**src/rtl/rr_arbiter4_pkg.sv**
```systemverilog
// Shared types and helpers for the four-way round-robin arbiter.
package arb_pkg;

    localparam int NUM_REQ = 4;
    localparam int IDX_W   = 2;

    typedef enum logic {
        IDLE,
        GRANT
    } state_t;

    function automatic logic [NUM_REQ-1:0] onehot(input logic [IDX_W-1:0] idx);
        onehot      = '0;
        onehot[idx] = 1'b1;
    endfunction

endpackage

```
**src/rtl/rr_arbiter4_pick.sv**
```systemverilog
// Rotating priority picker: first set request starting at index ptr, wrapping mod 4.
module rr_pick4
    import arb_pkg::*;
(
    input  logic [NUM_REQ-1:0] req,
    input  logic [IDX_W-1:0]   ptr,
    output logic               any,
    output logic [IDX_W-1:0]   idx
);

    logic [NUM_REQ-1:0] rot;
    logic [IDX_W-1:0]   enc;

    always_comb begin
        rot = '0;
        // rot[0] is the requester currently holding top priority
        for (int unsigned i = 0; i < NUM_REQ; i++) begin
            rot[i] = req[IDX_W'(i + 32'(ptr))];
        end

        enc = '0;
        if (rot[0])      enc = 2'd0;
        else if (rot[1]) enc = 2'd1;
        else if (rot[2]) enc = 2'd2;
        else if (rot[3]) enc = 2'd3;

        any = |req;
        idx = enc + ptr;
    end

endmodule

```
**src/rtl/rr_arbiter4.sv**
```systemverilog
// Four-requester round-robin arbiter with grant hold, release on done/abandon,
// and an optional hold-limit forced release.
module rr_arbiter4
    import arb_pkg::*;
#(
    parameter int HOLD_MAX = 8,
    parameter int CNT_W    = 4
) (
    input  logic       clk,
    input  logic       rst_n,
    input  logic [3:0] req,
    input  logic       done,
    output logic [3:0] gnt,
    output logic [1:0] gnt_idx,
    output logic       gnt_valid,
    output logic       timeout
);

    state_t             state_q, state_d;
    logic [IDX_W-1:0]   ptr_q, ptr_d;
    logic [CNT_W-1:0]   cnt_q, cnt_d;
    logic [NUM_REQ-1:0] gnt_q, gnt_d;
    logic [IDX_W-1:0]   gnt_idx_q, gnt_idx_d;
    logic               timeout_q, timeout_d;

    logic               pick_any;
    logic [IDX_W-1:0]   pick_idx;
    logic               owner_req;
    logic               hit_limit;
    logic               release_now;

    rr_pick4 u_pick (
        .req (req),
        .ptr (ptr_q),
        .any (pick_any),
        .idx (pick_idx)
    );

    always_comb begin
        state_d   = state_q;
        ptr_d     = ptr_q;
        cnt_d     = cnt_q;
        gnt_d     = gnt_q;
        gnt_idx_d = gnt_idx_q;
        timeout_d = 1'b0;

        owner_req   = req[gnt_idx_q];
        hit_limit   = (HOLD_MAX != 0) && (cnt_q == CNT_W'(HOLD_MAX));
        release_now = done || !owner_req || hit_limit;

        case (state_q)
            IDLE: begin
                if (pick_any) begin
                    state_d   = GRANT;
                    gnt_d     = onehot(pick_idx);
                    gnt_idx_d = pick_idx;
                    cnt_d     = CNT_W'(1);
                end
            end
            GRANT: begin
                if (release_now) begin
                    state_d   = IDLE;
                    gnt_d     = '0;
                    gnt_idx_d = '0;
                    cnt_d     = '0;
                    ptr_d     = gnt_idx_q + 2'd1;
                    // A voluntary release on the same edge masks the forced one
                    timeout_d = hit_limit && !done && owner_req;
                end else if (cnt_q != '1) begin
                    cnt_d = cnt_q + CNT_W'(1);
                end
            end
            default: begin
                state_d = IDLE;
                gnt_d   = '0;
            end
        endcase
    end

    always_ff @(posedge clk or negedge rst_n) begin
        if (!rst_n) begin
            state_q   <= IDLE;
            ptr_q     <= '0;
            cnt_q     <= '0;
            gnt_q     <= '0;
            gnt_idx_q <= '0;
            timeout_q <= 1'b0;
        end else begin
            state_q   <= state_d;
            ptr_q     <= ptr_d;
            cnt_q     <= cnt_d;
            gnt_q     <= gnt_d;
            gnt_idx_q <= gnt_idx_d;
            timeout_q <= timeout_d;
        end
    end

    assign gnt       = gnt_q;
    assign gnt_idx   = gnt_idx_q;
    assign gnt_valid = |gnt_q;
    assign timeout   = timeout_q;

endmodule

```
**config.mk**
```make
export PLATFORM = ihp-sg13g2
export DESIGN_NAME = rr_arbiter4
export DESIGN_NICKNAME = d
export VERILOG_FILES = /design/src/rtl/rr_arbiter4_pkg.sv /design/src/rtl/rr_arbiter4_pick.sv /design/src/rtl/rr_arbiter4.sv
export SDC_FILE = /design/constraint.sdc
export NUM_CORES = 1
export LEC_CHECK = 0
export BUFFER_PORTS_ARGS = -buffer_cell sg13g2_buf_2
export CORE_AREA = 20 20 83 86
export CTS_BUF_LIST = sg13g2_buf_4 sg13g2_buf_8
export CTS_CLUSTER_DIAMETER = 50
export DETAILED_ROUTE_END_ITERATION = 10
export DIE_AREA = 0 0 103 106
export SLEW_MARGIN = 20
export SYNTH_ARGS = -nofsm -noshare
export SYNTH_HDL_FRONTEND = slang
export SYNTH_SLANG_ARGS = --single-unit
export TNS_END_PERCENT = 30
```
**constraint.sdc**
```tcl
create_clock -name clk -period 2.3 [get_ports clk]
set_input_delay 0.575 -clock clk [delete_from_list [all_inputs] [get_ports clk]]
set_output_delay 0.575 -clock clk [all_outputs]
set_load 0.03 [all_outputs]
```
==> results of run 1 <==
==> report_power, final <==
part	total, mW	switching, mW	internal [mW]
clock	0.0952	0.0470	0.0481
sequential	0.501	0.0605	0.440
combinational	0.322	0.177	0.144
==> final cells by class <==
class | instances | area (sq um)
multi-input cells | 76 | 757
inverters | 5 | 27.2
fillers | 239 | 2110
flip-flops and latches | 14 | 686
repair buffers | 17 | 149
clock buffers | 3 | 43.5
==> stage by stage <==
stage               power (mW)  util, %  cells  instance area (sq um)
detailed placement       0.829     42.9    112                   1620
global placement         0.821     42.9    112                   1620
global route             0.972     44.0    115                   1660
finish                   0.917     44.0    115                   1660
floorplan                0.728        -     97                   1520
CTS                      0.925     44.0    115                   1660
==> routing by layer <==
layer	wire (microns)	global-route usage [%]
Metal3	1180	5.33
Metal2	1390	10.2
Metal5	0	0
Metal4	27	0
==> synthesized netlist by cell type <==
cell | number | area [sq um]
sg13g2_buf_16 | 1 | 45.4
sg13g2_nand2b_2 | 1 | 14.5
sg13g2_nor3_1 | 1 | 9.07
sg13g2_o21ai_1 | 19 | 172
sg13g2_dfrbpq_1 | 14 | 686
sg13g2_nor2_1 | 4 | 29.0
sg13g2_buf_1 | 1 | 7.26
sg13g2_nor4_1 | 3 | 32.7
sg13g2_mux2_1 | 3 | 54.4
sg13g2_a22oi_1 | 3 | 32.5
sg13g2_and2_1 | 6 | 54.4
sg13g2_nand2b_1 | 3 | 27.2
sg13g2_or4_1 | 1 | 14.5
sg13g2_nand3_1 | 3 | 27.2
sg13g2_nor2b_1 | 8 | 72.6
sg13g2_and3_1 | 1 | 12.7
sg13g2_a21o_1 | 4 | 50.8
sg13g2_nor4_2 | 1 | 21.8
sg13g2_inv_1 | 5 | 27.2
sg13g2_nand2_1 | 8 | 58.1
sg13g2_xnor2_1 | 1 | 14.5
sg13g2_nand3b_1 | 1 | 12.7
sg13g2_or2_1 | 2 | 18.1
sg13g2_a21oi_1 | 3 | 27.2
==> worst max-delay path, stage by stage <==
cell and delay [ns]:
sg13g2_buf_2 0.06, sg13g2_buf_1 0.16, sg13g2_mux2_1 0.14, sg13g2_a22oi_1 0.12, sg13g2_o21ai_1 0.31, sg13g2_and2_1 0.17
sg13g2_a21o_1 0.07
==> cells by family after synthesis <==
kind of cell | Yosys count | synth area share (%)
AND/OR/NAND/NOR | 43 | 26.6
AO/OA/AOI/OAI | 29 | 18.6
flip-flops | 14 | 45.1
buffers and inverters | 7 | 5.24
multiplexers | 3 | 3.58
XOR/XNOR | 1 | 0.954
==> state kept, by name, summed over array words and instances, names as in the netlist <==
name / cells
cnt_q: 4
gnt: 4
gnt_idx: 2
ptr_q: 2
state_q: 1
timeout: 1
==> worst max path at each step <==
stage / cells past startpoint / start / end / slack (ns)
final: 7 / req[3] / gnt[1]$_DFFE_PN0P_ / 0.76
after global routing: 7 / req[3] / gnt[3]$_DFFE_PN0P_ / 0.67
after CTS: 7 / req[3] / gnt[1]$_DFFE_PN0P_ / 0.77
after detailed placement: 7 / req[3] / gnt[1]$_DFFE_PN0P_ / 0.62
after global placement: 7 / req[3] / gnt[3]$_DFFE_PN0P_ / 0.65
after floorplan: 6 / req[3] / gnt_idx[1]$_DFFE_PN0P_ / 0.94
==> results, run 1 <==
- In the routed layout, each cell is associated on average with a via count of 6.15.
- Entering global routing, the biggest net connects 9 pins.
- The final count of hold timing violations is 0.
- The slew at the pin closest to its max-slew limit is around 0.32 ns.
- The mapped netlist covers about 1500 sq um.
- TritonCTS created 3 clock buffers.
- The worst hold path class is register to register.
- The shortest clock period the worst path allows after layout is roughly 1.5 ns.
- After clock tree synthesis, the flow added hold-fix buffers numbering 0.
- The element type at the critical path start is a primary input.
- The aggregate negative setup slack is 0 ns.
- Buffers added to address setup during post-CTS repair amount to 0.
- The library cell used most frequently in the layout, excluding fill and tap cells, is sg13g2_o21ai_1.
- The worst hold path was traced through 2 stages.
- In this run the core area contains 16 standard-cell rows.
- After synthesis the netlist holds a flip-flop and latch count of 14.
- The number of global-route vias before repair is approximately 700.
- For this run, design rule violations remaining after detail routing come to 0.
- The pre-CTS setup slack is ~0.62 ns.
- For this configuration, the core starts out at a cell density of about 40%.
- The count of antenna diodes in the layout is 0.
- The max-slew violation total from the final report came to 0.
- STA puts the critical path data arrival time at around 1.6 ns.
- After clock tree synthesis, the clock-pin slew on the worst setup and hold paths is approximately 0.050 ns.
- For this design the top-level I/O count stands at 15.
- The number of antenna violations at the first check in global routing is 0.
- After detailed routing, the average wire length per cell comes to 22.6 microns.
- The run finished with clean final reports.
- TritonCTS built the clock tree.
- The worst setup path category is primary input to register.
- The clock sink count is 14.
- Sequential cells were found to cover between 40% and 50% of the synthesized design area.
- Averaged over all synthesized cells, the footprint is between 15 and 20 sq um.
- Setup violations remaining at the end of the flow were counted as 0.
- At the end of routability-driven placement, the weighted congestion stood at between 0.5 and 0.6.
- Compared with the post-synthesis result, the final layout area differs by 9.18%.
- The worst hold margin is between 0.3 and 0.4 ns.
- The number of distinct library cells after synthesis is 24.
- The wire length of the first global-routing pass is between 4000 and 5000 microns.
- VDD sags by at most 3.72 mV.
- Power spread over the standard cell area amounts to about 550 nW/um^2.
- The floorplan step set the die height to 106 microns.
- The highest clock rate is 650 MHz.
- Max-cap violations in this run came to 0.
- The flow inserted 0 tap cells.
- The detailed router's first-iteration violation count is 59.
- The count of nets left with antenna violations once routing finished came out at 0.
- In this run the horizontal extent of the chip is 103 microns.
- The net count of the mapped netlist is roughly 100.
- The post-synthesis instance total is between 90 and 100.
- Setup repair after global routing left no endpoint under its margin.
- The capturing point of the worst reg2reg path is gnt[1]$_DFFE_PN0P_.
- Global routing used under 10% of the available tracks.
- The clock skew after layout is 0.00417 ns.
- The number of max-fanout violations in the final report is 0.
- For flop-to-flop paths, the worst setup slack is approximately 1.1 ns.
- The later pin in the worst-skew pair is clocked with a latency of about 0.18 ns.
- The placed wire-length estimate is 2010 microns.
- The detailed router placed slightly above 700 vias in this run.
- The count of H-tree levels built during CTS is 1.
- The top cell types in the final layout, fill and taps aside, are sg13g2_o21ai_1 (19), sg13g2_dfrbpq_1 (14), sg13g2_buf_2 (14), sg13g2_nor2b_1 (8), sg13g2_nand2_1 (8).
- The path with the worst hold slack has its endpoint at gnt[2]$_DFFE_PN0P_.
- The critical path data required time is between 2 and 2.5 ns.
- The type of element capturing the critical path is a register.
- At the end of the flow, the number of nets in the layout was approximately 120.
- After clock tree synthesis, the repair step resized 0 gates.
- The overflow left after global routing is 0.
- Port buffering added 14 buffers.
- Measured in cells, the most critical reg-to-reg path has a length of 5.
- The standby leakage power is roughly 140 nW.
- The root buffer cell is sg13g2_buf_4.
- In the finished design, the share of the clock period the worst path needs comes to 66.9%.
- The startpoint of the worst register-to-register path is gnt_idx[1]$_DFFE_PN0P_.
- The worst path meets setup with between 0.7 and 0.8 ns of slack.
- The proportion of layout cells with a drive suffix above 1 is approximately 17%.
- The first-pass iteration count of the detailed router is 4.
- The core region is 3770 sq um.
- Along the worst path, the maximum fanout reaches 8.
- In this run the most critical hold path is launched from gnt[2]$_DFFE_PN0P_.
- The deepest clock path buffer count is 2.
- The worst-case headroom to the max-slew limit is roughly 87%.
- The routed wire length is between 2000 and 3000 microns.
- The number of warnings printed during yosys synthesis is 1.
- The area of the die is 10900 sq um.
(Power assumes the default switching activity.)
==> run 2, diff against run 1 <==
--- a/config.mk
+++ b/config.mk
@@ -5,6 +5,7 @@
 export SDC_FILE = /design/constraint.sdc
 export NUM_CORES = 1
 export LEC_CHECK = 0
+export ABC_AREA = 1
 export BUFFER_PORTS_ARGS = -buffer_cell sg13g2_buf_2
 export CORE_AREA = 20 20 83 86
 export CTS_BUF_LIST = sg13g2_buf_4 sg13g2_buf_8
==> constraint.sdc (replaced) <==
create_clock -name clk -period 1.5 [get_ports clk]
set_input_delay 0.375 -clock clk [delete_from_list [all_inputs] [get_ports clk]]
set_output_delay 0.375 -clock clk [all_outputs]
set_load 0.03 [all_outputs]
==> run 2 against run 1 <==
Against the previous run:
- sequential share of layout area down 4.4 points
- global-route usage up 0.17 points
- non-clock buffer count down 1
- area after synthesis up 12%
- clock power up 53%
- combinational power up 150%
- core utilization up 5.2 points
- power up 86%
- cell area up 12%
- highest routed layer unchanged
==> results, run 2 <==
- The run finished with clean final reports.
- The final count of negative-setup-slack endpoints is 0 (unchanged).
- The average wire per cell in the routed design was 18.6 microns (-17%).
- The number of max-fanout violations in the final report is 0 (unchanged).
- The count of nets left with antenna violations after detail routing was 0 (unchanged).
- The number of top-level pins is 15 (unchanged).
- The worst hold path class is register to register.
- The cell area after synthesis is 1700 sq um (+12%).
- The detailed router's first-iteration violation count came to 39 (-34%).
- The standby leakage power came to 126 nW (-8.3%).
- The top fanout value on the critical path is 7 (-1).
- By instance count, the leading cell after synthesis is sg13g2_nand2_1.
- The worst register-to-register path begins at ptr_q[0]$_DFFE_PN0P_.
- After synthesis, the most frequently instantiated cells are sg13g2_nand2_1 (43), sg13g2_inv_1 (15), sg13g2_dfrbpq_1 (14), sg13g2_o21ai_1 (13), sg13g2_nand3_1 (11).
- The element type at the critical path start is a register.
- The clock skew after layout was 0.00205 ns (-0.00211 ns).
- The share of the synthesized area in the top cell type is 40.4% (-4.7 points).
- The shortest clock period the worst path allows after layout is 1.27 ns.
- The length of routed wiring on Metal2 was 1470 microns (+5.6%).
- The number of antenna violations at the first check in global routing is 0 (unchanged).
- The length of routed Metal3 wiring is 1300 microns (+10%).
- The routed wire length is 2810 microns (+8.4%).
- The final cell utilization of the core came to 49.3% (+5.2 points).
- The post-synthesis instance total is 133 (+37%).
- The cell count after placement came to 148 (+32%).
- The worst-case headroom to the max-slew limit is 91.3% (+4.0 points).
- The count of input and output buffers is 14 (unchanged).
- The critical path data required time came to 1.56 ns (-0.80 ns).
- The wire length of the first global-routing pass came to 4810 microns (+10%).
- The depth of the worst register-to-register path came to 12 (+7).
- The proportion of layout cells with a drive suffix above 1 is 20.5% (+4.0 points).
- The final count of hold timing violations came to 0 (unchanged).
- The most frequent standard cell in the layout excluding fill and tap cells is sg13g2_nand2_1.
- The hold buffer count at cts came to 0 (unchanged).
- The number of buffers added for setup after CTS is 0 (unchanged).
- The cell with the largest stage delay on the worst path is sg13g2_dfrbpq_1.
- The critical path ends at gnt[0]$_DFFE_PN0P_.
- The critical path in this run is classified as register to register.
- The largest net degree at the start of global routing is 9 (unchanged).
- The tap cell count is 0 (unchanged).
- The root buffer cell is sg13g2_buf_4.
- The number of distinct library cells after synthesis is 19 (-21%).
- The data arrival at the endpoint of the critical path is 1.34 ns (-0.26 ns).
- The most critical setup path has its startpoint at ptr_q[0]$_DFFE_PN0P_.
- The number of design rule violations left after detail routing is 0 (unchanged).
- The height of the die is 106 microns (unchanged).
- The fraction of the yosys area taken by sequential cells is 40.4% (-4.7 points).
- The final critical path takes up 84.9% of the cycle.
- The routability-driven placement congestion ratio is 0.479 (-8.6%).
- The clock sink count is 14 (unchanged).
- The number of global-route vias before repair was 889 (+27%).
- The first-pass iteration count of the detailed router was 4 (unchanged).
- The count of H-tree levels built during CTS is 1 (unchanged).
- The reported max-cap violation count is 0 (unchanged).
- The number of warnings printed during yosys synthesis came to 1 (unchanged).
- The deepest clock path buffer count is 2 (unchanged).
- The chip width is 103 microns (unchanged).
- The average size of a mapped cell was 12.8 sq um (-19%).
- The total routing usage reported by global routing is 3.87% (+0.17 points).
- The non-filler instance count after layout is 151 (+31%).
- The register-to-register path setup slack is 0.23 ns (-0.88 ns).
- The number of synthesized register bits came to 14 (unchanged).
- The area of the die came to 10900 sq um (unchanged).
- The peak per-stage delay on the critical path is 0.27 ns (-0.04 ns).
- The cell row count is 16 (unchanged).
- In the layout the commonest cells are sg13g2_nand2_1 (43), sg13g2_inv_1 (15), sg13g2_dfrbpq_1 (14), sg13g2_buf_2 (14), sg13g2_o21ai_1 (13).
- The TritonCTS clock tree is built.
- The insertion delay to the later sink of the worst-skew pair was 0.17 ns (about the same).
- In the synthesized netlist the dominant register cell turns out to be sg13g2_dfrbpq_1.
- The max-slew violation total from the final report came to 0 (unchanged).
- The total power density per cell area is 919 nW/um^2 (+66%).
- Summed over all instances, the cell type with the most area after synthesis is sg13g2_dfrbpq_1.
- The initial standard-cell utilization of the core was 45.0% (+4.7 points).
- Based on the critical path, the design can be clocked at up to ~790 MHz.
- The quantity of gates resized following cts is 0 (unchanged).
- The detail-routed via count per cell is 5.74 (-6.7%).
- The detailed-routed wire length on Metal4 is 47 microns (+74%).
- The count of antenna diodes in the layout came to 0 (unchanged).
- The placeable core region is 3770 sq um (unchanged).
- The slew at the pin closest to its max-slew limit was 0.219 ns (-0.100 ns).
- The overall via count from detail_route was 866 (+22%).
- The net count of the mapped netlist is 140 (+35%).
- Walking the worst path, the cells encountered are buf_1 -> nand2_2 -> nand2_2 -> nand2_1 -> nand2_1 -> nand2_1 -> nand2_2 -> nand2_2 -> nor2_1 -> nand3_1 -> nand3_1 -> nand2_1.
- Ranked by total cell area, the synthesized netlist is headed by sg13g2_dfrbpq_1 (40%), sg13g2_nand2_1 (18%), sg13g2_o21ai_1 (6.9%), sg13g2_nand2_2 (6.4%), sg13g2_nand3_1 (5.9%).
- The number of nets in the final layout is 160 (+29%).
- The capturing point of the worst reg2reg path is gnt[0]$_DFFE_PN0P_.
- Setup repair after global routing left no endpoint under its margin.
- The worst setup path is captured at a register.
- The aggregate negative setup slack was 0 ns (unchanged).
- The overflow left after global routing is 0 (unchanged).
- The placed wire-length estimate is 2280 microns (+13%).
- The clock-pin slew reported for the worst setup and hold paths after clock tree synthesis is 0.05 ns (about the same).
- Relative to the synthesized area, the layout overhead comes to 9.51%.
- The number of clock buffers inserted by TritonCTS is 3 (unchanged).
- The maximum vdd drop came to 7.45 mV (+100%).
-- run 2: worst max-delay path: cells and delay by family, from the launching register on --
kind	cells	cell delay, ns
buffers and inverters	1	0.18
AND/OR/NAND/NOR	11	0.70
flip-flops	1	0.27
-- run 2: per-stage QoR --
stage          instance area [sq um]  total power [mW]  worst slack, ns  hold slack [ns]
4_1_cts                         1860              1.71            0.228            0.311
6_report                        1860              1.71            0.226            0.311
3_3_place_gp                    1820              1.55            0.118            0.296
2_1_floorplan                   1700              1.40            0.357            0.276
3_5_place_dp                    1820              1.56            0.133            0.297
5_1_grt                         1860              1.85           0.0154            0.326
-- run 2: cell type report --
cell class	instances	area [sq um]
fill	240	1910
timing repair buffer	16	142
sequential	14	686
inverter	16	88.9
clock buffer	3	43.5
multi-input combinational	102	900
-- run 2: logic make-up after synthesis --
kind of cell,count (synthesis),synth area share (%)
and+or+nand+nor,79,39.1
DFF,14,40.4
buffers and inverters,17,6.62
xor gates and xnor gates,4,3.42
AOI/OAI and AO/OA,19,10.5
-- run 2: worst min-delay path by stage --
stage / from / endpoint / slack (ns) / cells after the start
5_1_grt: cnt_q[3]$_DFFE_PN0P_ / cnt_q[3]$_DFFE_PN0P_ / 0.33 / 2
3_3_place_gp: cnt_q[3]$_DFFE_PN0P_ / cnt_q[3]$_DFFE_PN0P_ / 0.30 / 2
3_5_place_dp: cnt_q[3]$_DFFE_PN0P_ / cnt_q[3]$_DFFE_PN0P_ / 0.30 / 2
4_1_cts: gnt[3]$_DFFE_PN0P_ / gnt[3]$_DFFE_PN0P_ / 0.31 / 2
6_report: gnt[3]$_DFFE_PN0P_ / gnt[3]$_DFFE_PN0P_ / 0.31 / 2
2_1_floorplan: cnt_q[3]$_DFFE_PN0P_ / cnt_q[3]$_DFFE_PN0P_ / 0.28 / 2
-- run 2: power by group --
group | switching, mW | internal (mW)
logic | 0.516 | 0.286
clock network | 0.0719 | 0.0737
registers | 0.0875 | 0.673
total | 0.675 | 1.03
-- run 2: metal layers --
layer	GRT usage, %	share of wire, %	vias up
Metal1	-	-	474
Metal2	9.38	52	376
Metal3	6.52	46	16
Metal4	0	1.7	0
Metal5	0	0	-
==> run 3, diff against run 2 <==
==> constraint.sdc (replaced) <==
create_clock -name clk -period 1.2 [get_ports clk]
set_input_delay 0.3 -clock clk [delete_from_list [all_inputs] [get_ports clk]]
set_output_delay 0.3 -clock clk [all_outputs]
set_load 0.03 [all_outputs]
==> run 3 against run 2 <==
Against the previous run:
- the run now ends with negative setup slack unresolved
- routed wire length rose by 11%
- cell area rose by 9.9%
- non-clock buffer count rose by 17
- sequential share of layout area fell by 3.0 points
- highest routed layer unchanged
==> results, run 3 (same netlist as run 2, synthesis figures left out) <==
- The final count of negative-setup-slack endpoints is 2 (+2).
- The detail-routed via count per cell is 5.63 (-1.9%).
- The count of nets left with antenna violations after detail routing was 0 (unchanged).
- The setup slack of the critical path after layout came to -0.0267 ns (-0.253 ns).
- The proportion of layout cells with a drive suffix above 1 is 24.4% (+3.9 points).
- The routed wire length is 3130 microns (+11%).
- The kind of cell with the highest combined delay along the critical path is simple AND/OR/NAND/NOR gates.
- The standby leakage power is 113 nW (-9.9%).
- The clock skew after layout came to 0.00316 ns (+0.00111 ns).
- The clock-pin slew reported for the worst setup and hold paths after clock tree synthesis came to 0.05 ns (about the same).
- The area of the die was 10900 sq um (unchanged).
- The largest net degree at the start of global routing is 9 (unchanged).
- The shortest clock period the worst path allows after layout came to 1.23 ns (-0.0469 ns).
- The worst hold margin came to 0.311 ns (unchanged).
- The max-slew violation total from the final report is 0 (unchanged).
- The detailed-routed wire length on Metal4 is 48 microns (+2.1%).
- The number of clock buffers inserted by TritonCTS came to 3 (unchanged).
- The deepest clock path buffer count was 2 (unchanged).
- The worst-case headroom to the max-slew limit is 91.8% (+0.51 points).
- The hold path depth is 2 (unchanged).
- The depth of the worst register-to-register path is 9 (-3).
- The final reports fail on negative setup slack.
- The internal power of the cells is 1.43 mW (+38%).
- The number of design rule violations left after detail routing is 0 (unchanged).
- The largest individual stage delay along the critical path comes from the cell sg13g2_dfrbpq_2.
- The initial standard-cell utilization of the core was 45.0% (unchanged).
- The slew at the pin closest to its max-slew limit is 0.206 ns (-0.0128 ns).
- The total routing usage reported by global routing is 4.32% (+0.44 points).
- The flow ran to the end, but the final reports show violations.
- The share of power burned in registers is 40.5% (-4.0 points).
- The number of global-route vias before repair is 903 (+1.6%).
- The detailed router's first-iteration violation count was 56 (+44%).
- The wire length of the first global-routing pass is 5220 microns (+8.5%).
- The number of top-level pins was 15 (unchanged).
- The worst setup path category is register to register.
- The share of total power in the clock network is 7.9% (-0.6 points).
- The highest clock rate was 815 MHz (+3.8%).
- The top fanout value on the critical path was 5 (-2).
- The average wire per cell in the routed design is 18.6 microns (+0.11%).
- The overflow left after global routing was 0 (unchanged).
- The count of H-tree levels built during CTS is 1 (unchanged).
- The length of routed wiring on Metal2 is 1730 microns (+18%).
- By instance count, the cell type seen most on the critical path is sg13g2_nand2_2.
- From synthesis to final layout, the design area changed by 20.3%.
- The first-pass iteration count of the detailed router is 4 (unchanged).
- The post-route total power is 2.34 mW (+37%).
- The total power density per cell area is 1140 nW/um^2 (+24%).
- The net load switching power is 907 uW (+34%).
- The final period utilization is 102% (+17 points).
- The length of routed Metal3 wiring is 1360 microns (+4.5%).
- The chip width is 103 microns (unchanged).
- The count of input and output buffers is 14 (unchanged).
- The routability-driven placement congestion ratio came to 0.478 (-0.19%).
- The height of the die is 106 microns (unchanged).
- The aggregate negative setup slack is -0.0293 ns (-0.0293 ns).
- The signal on the critical path passes through buf_8 -> nand2_2 -> nand2_2 -> o21ai_1 -> nand3b_1 -> nand2_2 -> buf_1 -> inv_1 -> o21ai_1.
- The cell count after placement came to 160 (+8.1%).
- The clock sink count is 14 (unchanged).
- The number of max-fanout violations in the final report came to 0 (unchanged).
- The cell row count came to 16 (unchanged).
- Leaving out fill and tap cells, the most frequent cell in the layout is sg13g2_nand2_1.
- The data arrival at the endpoint of the critical path was 1.28 ns (-0.06 ns).
- The final count of hold timing violations is 0 (unchanged).
- The element type at the critical path start is a register.
- The final cell utilization of the core is 54.1% (+4.9 points).
- The critical path data required time came to 1.25 ns (-0.31 ns).
- The maximum vdd drop is 13.4 mV (+80%).
- The TritonCTS clock tree is built.
- The instance count on the critical path is 9 (-3).
- The count of antenna diodes in the layout is 0 (unchanged).
- The pre-CTS setup slack is -0.0858 ns (-0.218 ns).
- The number of nets in the final layout is 177 (+11%).
- The root buffer cell is sg13g2_buf_4.
- The placed wire-length estimate was 2500 microns (+9.6%).
- The post-route cell area is 2040 sq um (+9.9%).
- The buffering stage count on the worst path with inverters included came to 3 (+2).
- The placed cell area is 1910 sq um (+5.0%).
- The non-filler instance count after layout is 168 (+11%).
- The overall via count from detail_route came to 945 (+9.1%).
- The tap cell count is 0 (unchanged).
- The number of antenna violations at the first check in global routing came to 0 (unchanged).
- The reported max-cap violation count is 0 (unchanged).
- The tightest min-delay check is of the register to register type.
- The peak per-stage delay on the critical path was 0.24 ns (-0.03 ns).
- The placeable core region is 3770 sq um (unchanged).
- The insertion delay to the later sink of the worst-skew pair is 0.17 ns (about the same).
- The top cell types in the final layout, fill and taps aside, are sg13g2_nand2_1 (40), sg13g2_buf_1 (16), sg13g2_inv_1 (15), sg13g2_buf_2 (15).
- The hold buffer count at cts is 0 (unchanged).
- The net switching share of the total power is 38.8% (-0.69 points).
- The share of total power in combinational logic came to 51.6% (+4.6 points).
- The type of element capturing the critical path is a register.
- Setup repair after global routing could not meet its margin everywhere.
-- run 3: final timing paths --
| path | start | endpoint | slack [ns] |
|---|---|---|---|
| min reg2reg | gnt[0]$_DFFE_PN0P_ | gnt[0]$_DFFE_PN0P_ | 0.31 |
| min | gnt[0]$_DFFE_PN0P_ | gnt[0]$_DFFE_PN0P_ | 0.31 |
| max | ptr_q[0]$_DFFE_PN0P_ | gnt[3]$_DFFE_PN0P_ | -0.03 |
| max reg2reg | ptr_q[0]$_DFFE_PN0P_ | gnt[3]$_DFFE_PN0P_ | -0.03 |
| min in group asynchronous | rst_n | state_q$_DFF_PN0_ | 0.37 |
| max in group asynchronous | rst_n | gnt[0]$_DFFE_PN0P_ | 0.63 |
-- run 3: area by class of cell --
type	count	area, sq um
Fill cell	244	1730
Timing Repair Buffer	33	299
Sequential cell	14	691
Inverter	16	92.5
Multi-Input combinational cell	102	916
Clock buffer	3	43.5
-- run 3: what timing repair did --
item,4_1_cts,5_1_grt
pin swaps,6,8
setup buffers,3,2
setup endpoints to repair,5,11
resized for setup,6,5
-- run 3: per-layer routing --
metal / vias to the layer above / track usage (%) / share of wire, %
Metal4: 0 / 0 / 1.5
Metal3: 14 / 6.55 / 43
Metal5: - / 0 / 0
Metal1: 512 / - / -
Metal2: 419 / 11.4 / 55
-- run 3: worst reg2reg max path, stage by stage, from the launching register on --
cell and delay [ns]:
sg13g2_dfrbpq_2 0.24, sg13g2_buf_8 0.10, sg13g2_nand2_2 0.03, sg13g2_nand2_2 0.05, sg13g2_o21ai_1 0.19, sg13g2_nand3b_1 0.21, sg13g2_nand2_2 0.10, sg13g2_buf_1 0.08
sg13g2_inv_1 0.03, sg13g2_o21ai_1 0.07
-- run 3: power groups by stage --
stage / sequential (mW) / combinational, mW / clock [mW]
after floorplan: 0.985 / 0.760 / 0
after global placement: 0.935 / 1.06 / 0
after detailed placement: 0.940 / 1.07 / 0
after CTS: 0.946 / 1.16 / 0.189
after global routing: 0.967 / 1.35 / 0.202
final: 0.947 / 1.20 / 0.184
